<file path="src/rtl/theta_phase_gen_pkg.sv">
// Shared constants and helpers for the phase-to-angle path.
// theta is IEEE-754 single; the packer relies on a 64-bit Q3.61 product.
package theta_phase_gen_pkg;

  localparam int unsigned SINGLE = 32;
  localparam int unsigned ProdW  = 64;

  // 127 (bias) + 63 (msb index of a 64-bit word) - 61 (Q3.61 fraction bits)
  localparam logic [7:0] ExpBase = 8'd129;

  function automatic logic [6:0] clz64(input logic [ProdW-1:0] v);
    logic [6:0] n;
    n = 7'd64;
    for (int i = 0; i < 64; i++) begin
      if (v[i]) n = 7'(63 - i);
    end
    return n;
  endfunction

endpackage

</file>
<file path="src/rtl/theta_phase_gen_phase_to_float.sv">
// Normalizes the unsigned Q3.61 angle product and packs it with the sign
// into an IEEE-754 single. One register stage; theta holds between events.
module phase_to_float
  import theta_phase_gen_pkg::*;
(
  input  logic              clk,
  input  logic              rst,
  input  logic              sign,
  input  logic [ProdW-1:0]  prod,
  input  logic              valid,
  output logic [SINGLE-1:0] theta,
  output logic              theta_valid
);

  logic [6:0]        lz;
  logic [ProdW-1:0]  norm;
  logic [7:0]        exp_field;
  logic [22:0]       mant;
  logic [SINGLE-1:0] theta_d;
  logic [SINGLE-1:0] theta_q;
  logic              valid_q;

  always_comb begin
    lz        = clz64(prod);
    norm      = prod << lz;
    exp_field = ExpBase - {1'b0, lz};
    // Bit 63 of norm is the implicit one; keep the 23 bits below it, truncated.
    mant      = 23'(norm >> 40);
    theta_d   = (prod == '0) ? '0 : {sign, exp_field, mant};
  end

  always_ff @(posedge clk or negedge rst) begin
    if (!rst) begin
      theta_q <= '0;
      valid_q <= 1'b0;
    end else begin
      valid_q <= valid;
      if (valid) theta_q <= theta_d;
    end
  end

  assign theta       = theta_q;
  assign theta_valid = valid_q;

endmodule

</file>
<file path="src/rtl/theta_phase_gen.sv">
// Phase accumulator feeding the float sine stage: turns a per-step frequency
// word into a radian angle in [-pi, pi) with a fixed 3-cycle latency.
module theta_phase_gen
  import theta_phase_gen_pkg::*;
#(
  parameter int unsigned PHASE_W  = 32,
  parameter logic [31:0] TWO_PI_Q = 32'hC90FDAA2
) (
  input  logic               clk,
  input  logic               rst,
  input  logic               step,
  input  logic               sync,
  input  logic [PHASE_W-1:0] freq_word,
  input  logic [PHASE_W-1:0] phase_offset,
  output logic [PHASE_W-1:0] phase,
  output logic [SINGLE-1:0]  theta,
  output logic               theta_valid
);

  logic [PHASE_W-1:0] phase_d, phase_q;
  logic               ev_d, ev_q;

  logic               sign1_q;
  logic [PHASE_W-1:0] mag1_d, mag1_q;
  logic               v1_q;

  logic               sign2_q;
  logic [ProdW-1:0]   prod2_d, prod2_q;
  logic               v2_q;

  always_comb begin
    phase_d = phase_q;
    ev_d    = 1'b0;
    if (sync) begin
      phase_d = phase_offset;
      ev_d    = 1'b1;
    end else if (step) begin
      phase_d = phase_q + freq_word;
      ev_d    = 1'b1;
    end
  end

  // Signed fraction of a turn; -0.5 turn keeps its sign with magnitude 2^31.
  always_comb begin
    mag1_d  = phase_q[PHASE_W-1] ? -phase_q : phase_q;
    prod2_d = ProdW'(mag1_q) * ProdW'(TWO_PI_Q);
  end

  always_ff @(posedge clk or negedge rst) begin
    if (!rst) begin
      phase_q <= '0;
      ev_q    <= 1'b0;
      sign1_q <= 1'b0;
      mag1_q  <= '0;
      v1_q    <= 1'b0;
      sign2_q <= 1'b0;
      prod2_q <= '0;
      v2_q    <= 1'b0;
    end else begin
      phase_q <= phase_d;
      ev_q    <= ev_d;
      sign1_q <= phase_q[PHASE_W-1];
      mag1_q  <= mag1_d;
      v1_q    <= ev_q;
      sign2_q <= sign1_q;
      prod2_q <= prod2_d;
      v2_q    <= v1_q;
    end
  end

  phase_to_float u_phase_to_float (
    .clk         (clk),
    .rst         (rst),
    .sign        (sign2_q),
    .prod        (prod2_q),
    .valid       (v2_q),
    .theta       (theta),
    .theta_valid (theta_valid)
  );

  assign phase = phase_q;

endmodule

</file>
<file path="config.mk">
export PLATFORM = asap7
export DESIGN_NAME = theta_phase_gen
export DESIGN_NICKNAME = d
export VERILOG_FILES = /design/src/rtl/theta_phase_gen_pkg.sv /design/src/rtl/theta_phase_gen_phase_to_float.sv /design/src/rtl/theta_phase_gen.sv
export SDC_FILE = /design/constraint.sdc
export NUM_CORES = 2
export LEC_CHECK = 0
export BUFFER_PORTS_ARGS = -buffer_cell BUFx2_ASAP7_75t_R
export CORE_ASPECT_RATIO = 0.7
export CORE_MARGIN = 2
export CORE_UTILIZATION = 45
export CORNER = BC
export CTS_CLUSTER_DIAMETER = 50
export DETAILED_ROUTE_END_ITERATION = 10
export PLACE_DENSITY = 0.62
export SLEW_MARGIN = 5
export SYNTH_ARGS = -nofsm -noshare
export SYNTH_HDL_FRONTEND = slang
export SYNTH_SLANG_ARGS = --single-unit
export TNS_END_PERCENT = 10
</file>
<file path="constraint.sdc">
# times in ps, capacitances in fF
create_clock -name clk -period 2040 [get_ports clk]
set_input_delay 510 -clock clk [delete_from_list [all_inputs] [get_ports clk]]
set_output_delay 510 -clock clk [all_outputs]
set_load 5 [all_outputs]
</file>
<file path="asap7_excerpts/config.mk">
# Some lines of asap7/config.mk
# A value set with ?= is a default, which the design's own settings replace.
export DONT_USE_CELLS          = *x1p*_ASAP7* *xp*_ASAP7*
export DONT_USE_CELLS          += SDF* ICG*
export PLACE_DENSITY ?= 0.60
export MIN_ROUTING_LAYER       ?= M2
export MIN_CLK_ROUTING_LAYER   ?= M4
export MAX_ROUTING_LAYER       ?= M7
</file>
<file path="asap7_excerpts/tech.lef">
# Some lines of asap7/lef/asap7_tech_1x_201209.lef
LAYER M1
  TYPE ROUTING ;
  DIRECTION VERTICAL ;
  PITCH 0.036 ;
  WIDTH 0.018 ;
END M1
LAYER M2
  TYPE ROUTING ;
  DIRECTION HORIZONTAL ;
  WIDTH 0.018 ;
  PITCH 0.045 0.036 ;
END M2
LAYER M3
  TYPE ROUTING ;
  DIRECTION VERTICAL ;
  PITCH 0.036 ;
  WIDTH 0.018 ;
END M3
LAYER M4
  TYPE ROUTING ;
  DIRECTION HORIZONTAL ;
  PITCH 0.048 ;
  WIDTH 0.024 ;
END M4
LAYER M5
  TYPE ROUTING ;
  DIRECTION VERTICAL ;
  PITCH 0.048 ;
  WIDTH 0.024 ;
END M5
LAYER M6
  TYPE ROUTING ;
  DIRECTION HORIZONTAL ;
  PITCH 0.064 ;
  WIDTH 0.032 ;
END M6
LAYER M7
  TYPE ROUTING ;
  DIRECTION VERTICAL ;
  PITCH 0.064 ;
  WIDTH 0.032 ;
  TYPE ROUTING ;
  DIRECTION VERTICAL ;
END M7
# Some lines of asap7/lef/asap7sc7p5t_28_R_1x_220121a.lef
SITE asap7sc7p5t
  CLASS CORE ;
  SIZE 0.054 BY 0.270 ;
END asap7sc7p5t
</file>
<file path="asap7_excerpts/setRC.tcl">
# Some lines of asap7/setRC.tcl
# Resistance in kohm and capacitance in fF, per um of wire. Final timing uses extracted values instead.
set_layer_rc -layer M2 -resistance 4.62311E-02 -capacitance 1.84542E-01
set_layer_rc -layer M3 -resistance 3.63251E-02 -capacitance 1.53955E-01
set_layer_rc -layer M4 -resistance 2.03083E-02 -capacitance 1.89434E-01
set_layer_rc -layer M5 -resistance 1.93005E-02 -capacitance 1.71593E-01
set_layer_rc -layer M6 -resistance 1.18619E-02 -capacitance 1.76146E-01
set_layer_rc -layer M7 -resistance 1.25311E-02 -capacitance 1.47030E-01
set_wire_rc -signal -resistance 3.23151E-02 -capacitance 1.73323E-01
set_wire_rc -clock -resistance 5.13971E-02 -capacitance 1.44549E-01
</file>
<file path="asap7_excerpts/cells.lib">
/* Excerpt of the cell library that the flow read, with its values unchanged. Cells: for some kinds
   of gate, the type with the most total area after synthesis. It also covers part of the worst
   setup path after synthesis. Some of that path's arcs have their delay table, in full. Of an arc's
   conditions, only those that set its delay on the path are kept. Further tables are examples, with
   their first few index points only. Units and nominal conditions, the same in each file, are given
   once. Everything else is left out. */
/* asap7/lib/NLDM/asap7sc7p5t_AO_RVT_FF_nldm_211120.lib.gz */
library (asap7sc7p5t_AO_RVT_FF_nldm_211120) {
  delay_model : table_lookup;
  capacitive_load_unit (1,ff);
  leakage_power_unit : "1pW";
  time_unit : "1ps";
  voltage_unit : "1V";
  input_threshold_pct_fall : 50;
  input_threshold_pct_rise : 50;
  nom_temperature : 0;
  nom_voltage : 0.77;
  output_threshold_pct_fall : 50;
  output_threshold_pct_rise : 50;
  slew_lower_threshold_pct_fall : 10;
  slew_lower_threshold_pct_rise : 10;
  slew_upper_threshold_pct_fall : 90;
  slew_upper_threshold_pct_rise : 90;
  operating_conditions (PVT_0P77V_0C) {
    process : 1;
    temperature : 0;
    voltage : 0.77;
  }
  lu_table_template (delay_template_7x7_x1) {
    variable_1 : input_net_transition;
    variable_2 : total_output_net_capacitance;
  }
  cell (AO211x2_ASAP7_75t_R) {
    area : 0.23328;
    pin (Y) {
      direction : output;
      function : "(A1 * A2) + (B) + (C)";
      timing () {
        related_pin : "A1";
        timing_sense : positive_unate;
        timing_type : combinational;
        cell_fall (delay_template_7x7_x1) {
          index_1 ("5, 10, 20, 40, 80, 160, 320");
          index_2 ("1.44, 2.88, 5.76, 11.52, 23.04, 46.08, 92.16");
          values ( \
            "16.9015, 19.3832, 23.5033, 30.7247, 44.3321, 71.1334, 124.593", \
            "17.8614, 20.3371, 24.451, 31.682, 45.3042, 72.1009, 125.564", \
            "19.4688, 21.9459, 26.0763, 33.2873, 46.9065, 73.6992, 127.159", \
            "21.7177, 24.2877, 28.4669, 35.824, 49.4817, 76.2777, 129.736", \
            "24.9376, 27.6412, 32.0045, 39.5036, 53.2851, 80.2526, 133.71", \
            "29.0339, 31.8945, 36.5357, 44.2833, 58.1722, 85.1353, 138.839", \
            "33.6751, 37.0489, 42.2028, 50.495, 64.7722, 91.6527, 145.299" \
          );
        }
      }
    }
    pin (A1) {
      direction : input;
      capacitance : 0.99904;
    }
    pin (A2) {
      direction : input;
      capacitance : 0.946684;
    }
    pin (B) {
      direction : input;
      capacitance : 0.903784;
    }
    pin (C) {
      direction : input;
      capacitance : 0.944065;
    }
  }
  cell (AO21x1_ASAP7_75t_R) {
    area : 0.08748;
    leakage_power () {
      value : 82.0151;
    }
    pin (Y) {
      direction : output;
      function : "(A1 * A2) + (B)";
    }
    pin (A1) {
      direction : input;
      capacitance : 0.620008;
    }
    pin (A2) {
      direction : input;
      capacitance : 0.634173;
    }
    pin (B) {
      direction : input;
      capacitance : 0.634463;
    }
  }
}
/* asap7/lib/NLDM/asap7sc7p5t_INVBUF_RVT_FF_nldm_220122.lib.gz */
library (asap7sc7p5t_INVBUF_RVT_FF_nldm_211120) {
  cell (INVx1_ASAP7_75t_R) {
    area : 0.04374;
    leakage_power () {
      value : 32.6162;
    }
    pin (Y) {
      direction : output;
      function : "!A";
    }
    pin (A) {
      direction : input;
      capacitance : 0.683716;
    }
  }
}
/* asap7/lib/NLDM/asap7sc7p5t_SIMPLE_RVT_FF_nldm_211120.lib.gz */
library (asap7sc7p5t_SIMPLE_RVT_FF_nldm_250407) {
  lu_table_template (delay_template_7x7) {
    variable_1 : input_net_transition;
    variable_2 : total_output_net_capacitance;
  }
  power_lut_template (power_template_7x7) {
    variable_1 : input_transition_time;
    variable_2 : total_output_net_capacitance;
  }
  cell (FAx1_ASAP7_75t_R) {
    area : 0.20412;
    cell_leakage_power : 145.43;
    leakage_power () {
      value : 145.43;
    }
    pin (CON) {
      direction : output;
      function : "(!A * !B) + (!A * !CI) + (!B * !CI)";
      timing () {
        related_pin : "CI";
        timing_sense : negative_unate;
        timing_type : combinational;
        when : "(!A * B)";
        cell_rise (delay_template_7x7) {
          index_1 ("5, 10, 20, 40, 80, 160, 320");
          index_2 ("0.72, 1.44, 2.88, 5.76, 11.52, 23.04, 46.08");
          values ( \
            "13.4748, 17.357, 24.9282, 39.8634, 69.5852, 128.93, 247.564", \
            "14.9002, 18.8075, 26.4331, 41.4159, 71.1427, 130.533, 249.192", \
            "17.9819, 21.8717, 29.5052, 44.5427, 74.3594, 133.754, 252.422", \
            "23.0376, 27.7676, 35.8551, 50.8996, 80.7694, 140.195, 258.893", \
            "29.8491, 36.0523, 46.5197, 63.7903, 93.7402, 153.196, 271.911", \
            "39.5308, 47.439, 60.9668, 83.2717, 119.301, 179.353, 298.026", \
            "53.6574, 63.7387, 81.1901, 110.409, 157.159, 230.078, 350.627" \
          );
        }
      }
      internal_power () {
        related_pin : "CI";
        rise_power (power_template_7x7) {
          index_1 ("5, 10");
          index_2 ("0.72, 1.44");
          values ( \
            "0.563796, 0.567679", \
            "0.555499, 0.561588" \
          );
        }
      }
    }
    pin (SN) {
      direction : output;
      function : "(A * B * !CI) + (A * !B * CI) + (!A * B * CI) + (!A * !B * !CI)";
    }
    pin (A) {
      direction : input;
      capacitance : 2.04328;
    }
    pin (B) {
      direction : input;
      capacitance : 2.24198;
    }
    pin (CI) {
      direction : input;
      capacitance : 1.65129;
    }
  }
  cell (XNOR2x2_ASAP7_75t_R) {
    area : 0.16038;
    cell_leakage_power : 154.365;
    leakage_power () {
      value : 154.365;
    }
    pin (Y) {
      direction : output;
      function : "(A * B) + (!A * !B)";
    }
    pin (A) {
      direction : input;
      capacitance : 1.08224;
    }
    pin (B) {
      direction : input;
      capacitance : 1.01434;
    }
  }
}
/* asap7/lib/NLDM/asap7sc7p5t_SEQ_RVT_FF_nldm_220123.lib */
library (asap7sc7p5t_SEQ_RVT_FF_nldm_220123) {
  power_lut_template (passive_power_template_7x1) {
    variable_1 : input_transition_time;
  }
  cell (DFFASRHQNx1_ASAP7_75t_R) {
    area : 0.37908;
    leakage_power () {
      value : 190.671;
    }
    pin (QN) {
      direction : output;
      function : "IQN";
    }
    pin (CLK) {
      direction : input;
      capacitance : 0.503152;
      internal_power () {
        when : "(!D * !RESETN * !SETN * !QN)";
        rise_power (passive_power_template_7x1) {
          index_1 ("5, 10");
          values ( \
            "0.3345, 0.32966" \
          );
        }
      }
    }
    pin (D) {
      direction : input;
      capacitance : 0.623429;
    }
    pin (RESETN) {
      direction : input;
      capacitance : 0.802909;
    }
    pin (SETN) {
      direction : input;
      capacitance : 1.16446;
    }
    ff (IQN,IQNN) {
      clear : "!SETN";
      clocked_on : "CLK";
      next_state : "!D";
      preset : "!RESETN";
    }
  }
}
</file>
# After elaboration in Yosys (flattened, before gate mapping)
# Index checks and enable logic that the tools add are counted.
# totals
reg_bits	165
latch_bits	0
mem_bits_rw	0
mem_bits_ro	0
output_inout_bits	65
wordCells	86
memories	0
# classes
addsub	3
n_mul	1
n_div	0
n_lt_le_gt_ge	0
eq_ne	0
shifts	1
mux	69
bitwise_logic	0
reduce_logical	2
# ops
cell	count
7-bit 2-to-1 mux	63
32-bit 2-to-1 mux	4
64-bit logical NOT	1
64-bit by 7-bit left shift with 63-bit output	1
32-bit by 31-bit multiplier with 63-bit output (second input constant)	1
32-bit adder	1
32-bit negator	1
8-bit by 7-bit subtractor with 8-bit output (first input constant)	1
1-bit 2-to-1 mux	2
2-bit nonzero test	1

# Logic depth before layout (Yosys ltp)
# depth
depth_word	65
mapped_depth	30

# Modules after synthesis
# Synthesis repeated with hierarchy kept, for this count alone.
# hier_totals
hier_cells	3603
area_unflattened_um2	445.069
# by_module_without_submodules
module	instances	cells_each	area_each_um2	seq_area_each_um2
theta_phase_gen	1	2706	340.924	50.039
phase_to_float	1	897	104.145	12.510

# Worst setup path before layout
# Ideal clock, no wire load.
# synth_path
kind	input -> register
start	input freq_word[0]
end	register phase_q[31] (netlist: phase[31])
setup_time_ps	5.9
t_arrival_ps	1031.3
required_ps	2034.1
slack_ps	1002.7
cell_stages	25
path_buffers	0
path_cell_list	AND2x2 -> FAx1 -> INVx1 -> FAx1 -> INVx1 -> MAJx2 -> MAJx2 -> OA21x2 -> OA211x2 -> OA21x2 -> MAJx2 -> AO211x2 -> AO32x1 -> AND2x2 -> AO221x1 -> AND5x1 -> OR5x1 -> MAJx2 -> MAJx2 -> MAJx2 -> OA211x2 -> INVx1 -> AOI211x1 -> OR5x1 -> OA211x2
# synth_between
elab_chain_len	3
# synth_lines
element	line	source
start, declared	theta_phase_gen.sv:13	input logic [PHASE_W-1:0] freq_word,
32-bit adder	theta_phase_gen.sv:38	phase_d = phase_q + freq_word;
32-bit 2-to-1 mux	theta_phase_gen.sv:37	end else if (step) begin
32-bit 2-to-1 mux	theta_phase_gen.sv:34	if (sync) begin
end signal, assigned	theta_phase_gen.sv:60	phase_q <= phase_d;
end, declared	theta_phase_gen.sv:20	logic [PHASE_W-1:0] phase_d, phase_q;
# Every way passes these cells. The select of a mux whose other input is x is not followed.
# A chain may end at the register's enable or synchronous reset.

# Final worst setup path
# Same ends and word-level chain as after synthesis.

# Cells and area after synthesis, for the excerpt's cell types
# synth_cell_usage
cell	count	area_um2
DFFASRHQNx1	165	62.548
FAx1	301	61.440
XNOR2x2	346	55.491
AO21x1	257	22.482
INVx1	458	20.033
AO211x2	17	3.966
types not in the excerpt (38)	1936	204.616
total	3480	430.577

# Slew, load and delay along the worst setup path after synthesis
# Ideal clock, no wire load.
# synth_path_start
kind	input -> register
port_arrival_ps	510.0
# synth_path_arcs
cell	arc	edge_in_out	input_transition_ps	output_load_fF	arc_delay_ps
AND2x2	B to Y	fall to fall	0.0	1.65	12.6
FAx1	CI to CON	fall to rise	7.9	1.92	20.7
INVx1	A to Y	rise to fall	42.6	1.65	14.1
FAx1	CI to CON	fall to rise	17.5	1.76	22.8
INVx1	A to Y	rise to fall	41.9	1.25	12.2
MAJx2	B to Y	fall to fall	15.2	1.08	22.9
MAJx2	C to Y	fall to fall	8.3	1.54	20.5
OA21x2	A1 to Y	fall to fall	10.2	3.89	22.0
OA211x2	A1 to Y	fall to fall	14.1	0.62	22.7
OA21x2	A1 to Y	fall to fall	9.2	2.00	18.8
MAJx2	C to Y	fall to fall	9.5	3.65	24.3
AO211x2	A1 to Y	fall to fall	15.1	2.35	20.2
AO32x1	A3 to Y	fall to fall	10.0	1.16	24.5
AND2x2	A to Y	fall to fall	10.8	1.57	17.0
AO221x1	A2 to Y	fall to fall	7.6	1.67	24.9
AND5x1	C to Y	fall to fall	13.9	0.52	18.1
OR5x1	B to Y	fall to fall	6.1	2.15	33.5
MAJx2	C to Y	fall to fall	18.9	1.08	22.4
MAJx2	C to Y	fall to fall	8.7	3.25	23.6
MAJx2	C to Y	fall to fall	14.0	1.22	21.4
OA211x2	A2 to Y	fall to fall	9.3	1.30	23.1
INVx1	A to Y	fall to rise	10.9	1.43	9.0
AOI211x1	A2 to Y	rise to fall	11.5	0.52	12.5
OR5x1	D to Y	fall to fall	17.7	0.43	31.9
OA211x2	B to Y	fall to fall	9.8	0.62	25.5
# synth_capture
t_arrival_ps	1031.3
required_ps	2034.1
slack_ps	1002.7

==> impl_metrics.tcl <==
set metrics [dict create \
    gr-usage-all-layers_pct 9.80 \
    gp_congestion 0.623 \
    drive_above_1_share_pct 35.7 \
    crit_buf_inv 4 \
    routed_via_density 8.11 \
    fin_crit_sh_pct 49.5 \
    rows 95 \
    critPathSlowestCell "OR5x1" \
    reg2reg_to "prod2_q[59]" \
    startpoint "freq_word[0]" \
    netlist_area_um2 431 \
    timing.final.ws_setup_ps 1029 \
    yosysUniqueCellTypes 44 \
    crit_path_end_kind "register" \
    area_growth_pct 4.36 \
    syn_area_per_cell_um2 0.124 \
    ys.flop_type "DFFASRHQNx1" \
    die_area_um2 1220 \
    max_stage_delay_ps 34 \
    clk_pin_slew_ps 10 \
    die_w_um 41.0 \
    hold_viol 0 \
    drt_iter0_markers 971 \
    grt_overflow_total 0 \
    clkLatencyLatePin_ps 70 \
    cts_setup_buffers 0 \
    grt_pass1_vias 26700 \
    io_buffer_count 132 \
    vias 31400 \
    synth_seq_cells 165 \
    rr_worst_depth 26 \
    worstSetupPathType "primary input to register" \
    ys_warn_count 1 \
    avgRoutedWirePerCell_um 2.61 \
    synthArstFlopShare_pct 100 \
    r2r-start "mag1_q[3]" \
    tns_ps 0 \
    drt_pre_antenna_iters 5 \
    fin_worst_skew_ps 12.7 \
    clk_path_buf_depth 2 \
    cts_resized 0 \
    critPathArrivalTime_ps 1067 \
    report.final.slew_viol_count 0 \
    synthCells 3480 \
    dp_hpwl_um 8310 \
    cts_sinks 165 \
    cap_violations 0 \
    cts_tree "done" \
    ant_nets 0 \
    reg2reg_slack_ps 1067 \
    start_util_pct 45.5 \
    ctsHoldBuffers 0 \
    yosysSeqAreaShare_pct 14.5 \
    crit_required_ps 2097 \
    n_antenna_cell 0 \
    final_nets 3984 \
    crit_fanout 5 \
    cp_top_family "compound AO/OA/AOI/OAI gates" \
    crit_cells 26 \
    hp-class "register to register" \
    fmax_mhz 989 \
    fp.dieH_um 29.9 \
    drc 0 \
    critPathCapture "phase[31]" \
    rsz0062_at_grt "no" \
    io_pins 133 \
    status "completed" \
    relSlewSlack_pct 22.9 \
    core_um2 946 \
    cts_buffers 17 \
    tightest_slew_ps 247 \
    fin_crit_ps 1011 \
    crit_top_cell "MAJx2" \
    cts_root_buf "BUFx8" \
    start_kind "primary input" \
    grt_max_degree 83 \
    mostFrequentLayoutCell "INVx1" \
    cts_max_level 4 \
    setup_violations 0 \
    n_fill_cell 5015 \
    final_cell_mix "INVx1 (458), XNOR2x2 (346), FAx1 (301)" \
    grt_pass1_wl_um 15400 \
    wirelength_um 10100 \
    dpl_worst_slack_ps 967 \
]
[registers in the layout, summed over array words and instances (netlist names)]
name                          flops
ev_q                              1
mag1_q                           32
phase                            32
prod2_q                          63
sign1_q                           1
sign2_q                           1
u_phase_to_float.theta           32
u_phase_to_float.theta_valid      1
v1_q                              1
v2_q                              1
[cell families (layout without fill, tap and decap cells)]
kind of cell / count (synthesis) / in the layout / share of synthesized area (%)
buffers and inverters: 657 / 641 / 8.03
xor gates and xnor gates: 489 / 489 / 18.2
other: 1 / 165 / 0.0102
and+or+nand+nor: 983 / 983 / 20.8
DFF: 165 / 165 / 14.5
AOI/OAI and AO/OA: 819 / 819 / 22.2
adders and majority gates: 366 / 366 / 16.3
[how the worst min path moves through the flow]
| stage | start | to | slack [ps] | cells after the start |
|---|---|---|---|---|
| after floorplan | sign1_q | sign2_q | 31 | 1 |
| after global placement | sign1_q | sign2_q | 31 | 1 |
| after detailed placement | v1_q | v2_q | 31 | 1 |
| after CTS | v1_q | v2_q | 25 | 1 |
| after global routing | v1_q | v2_q | 28 | 1 |
| final | v1_q | v2_q | 27 | 1 |
[area by class of cell]
type / instances / area [µm²] / share of cell area [%]
well taps: 238 / 6.94 / 1.54
inverters: 462 / 20.3 / 4.51
repair buffers: 147 / 10.9 / 2.44
clock buffers: 19 / 5.55 / 1.24
tie cells: 165 / 7.22 / 1.61
clock inverters: 13 / 2.41 / 0.535
flip-flops and latches: 165 / 62.5 / 13.9
multi-input cells: 2657 / 333 / 74.2
[per-stage QoR]
| step | utilization (%) | hold WS (ps) | instances | instance area (µm²) |
|---|---|---|---|---|
| 6_report | 47.5 | 27.2 | 3866 | 449 |
| 3_3_place_gp | 46.7 | 31.0 | 3834 | 441 |
| 4_1_cts | 47.5 | 25.3 | 3866 | 449 |
| 3_5_place_dp | 46.7 | 31.1 | 3834 | 441 |
| 5_1_grt | 47.5 | 27.8 | 3866 | 449 |
| 2_1_floorplan | - | 30.8 | 3644 | 438 |
[Yosys cell counts (5+ instances only)]
master	number	area share (%)
INVx1	458	4.7
XNOR2x2	346	13
FAx1	301	14
AO21x1	257	5.2
AND2x2	206	4.2
BUFx2	192	3.3
DFFASRHQNx1	165	15
NAND2x1	154	3.1
NOR2x1	147	3.0
XOR2x2	143	5.3
OR3x1	130	2.6
AND3x1	129	2.6
OA21x2	118	2.8
OA211x2	102	2.8
AOI21x1	92	2.5
AND4x1	90	2.1
OR2x2	68	1.4
MAJx2	65	2.0
AO221x1	60	2.0
OAI21x1	42	1.1
OA31x2	21	1.1
OR4x1	21	0.50
AO32x1	20	0.54
AO22x1	18	0.55
AO211x2	17	0.92
AOI211x1	17	0.69
OA22x2	17	0.58
AND5x1	15	0.41
OAI22x1	15	0.51
AOI22x1	12	0.41
NOR3x1	10	0.37
NAND3x1	8	0.30
OR5x1	5	0.14
[metal layers]
metal / track usage, % / part of all wire, % / vias to the layer above / routed length (µm)
M1: - / - / 11200 / -
M2: 26.5 / 41 / 17800 / 4130
M3: 16.8 / 43 / 2288 / 4370
M4: 3.84 / 14 / 116 / 1460
M5: 1.17 / 1.2 / 8 / 122
M6: 0 / 0.040 / 0 / 4
M7: 0 / 0 / - / 0
Power is not shown: default switching activity piles up to over one toggle a cycle in this logic, so the estimate is an artifact.
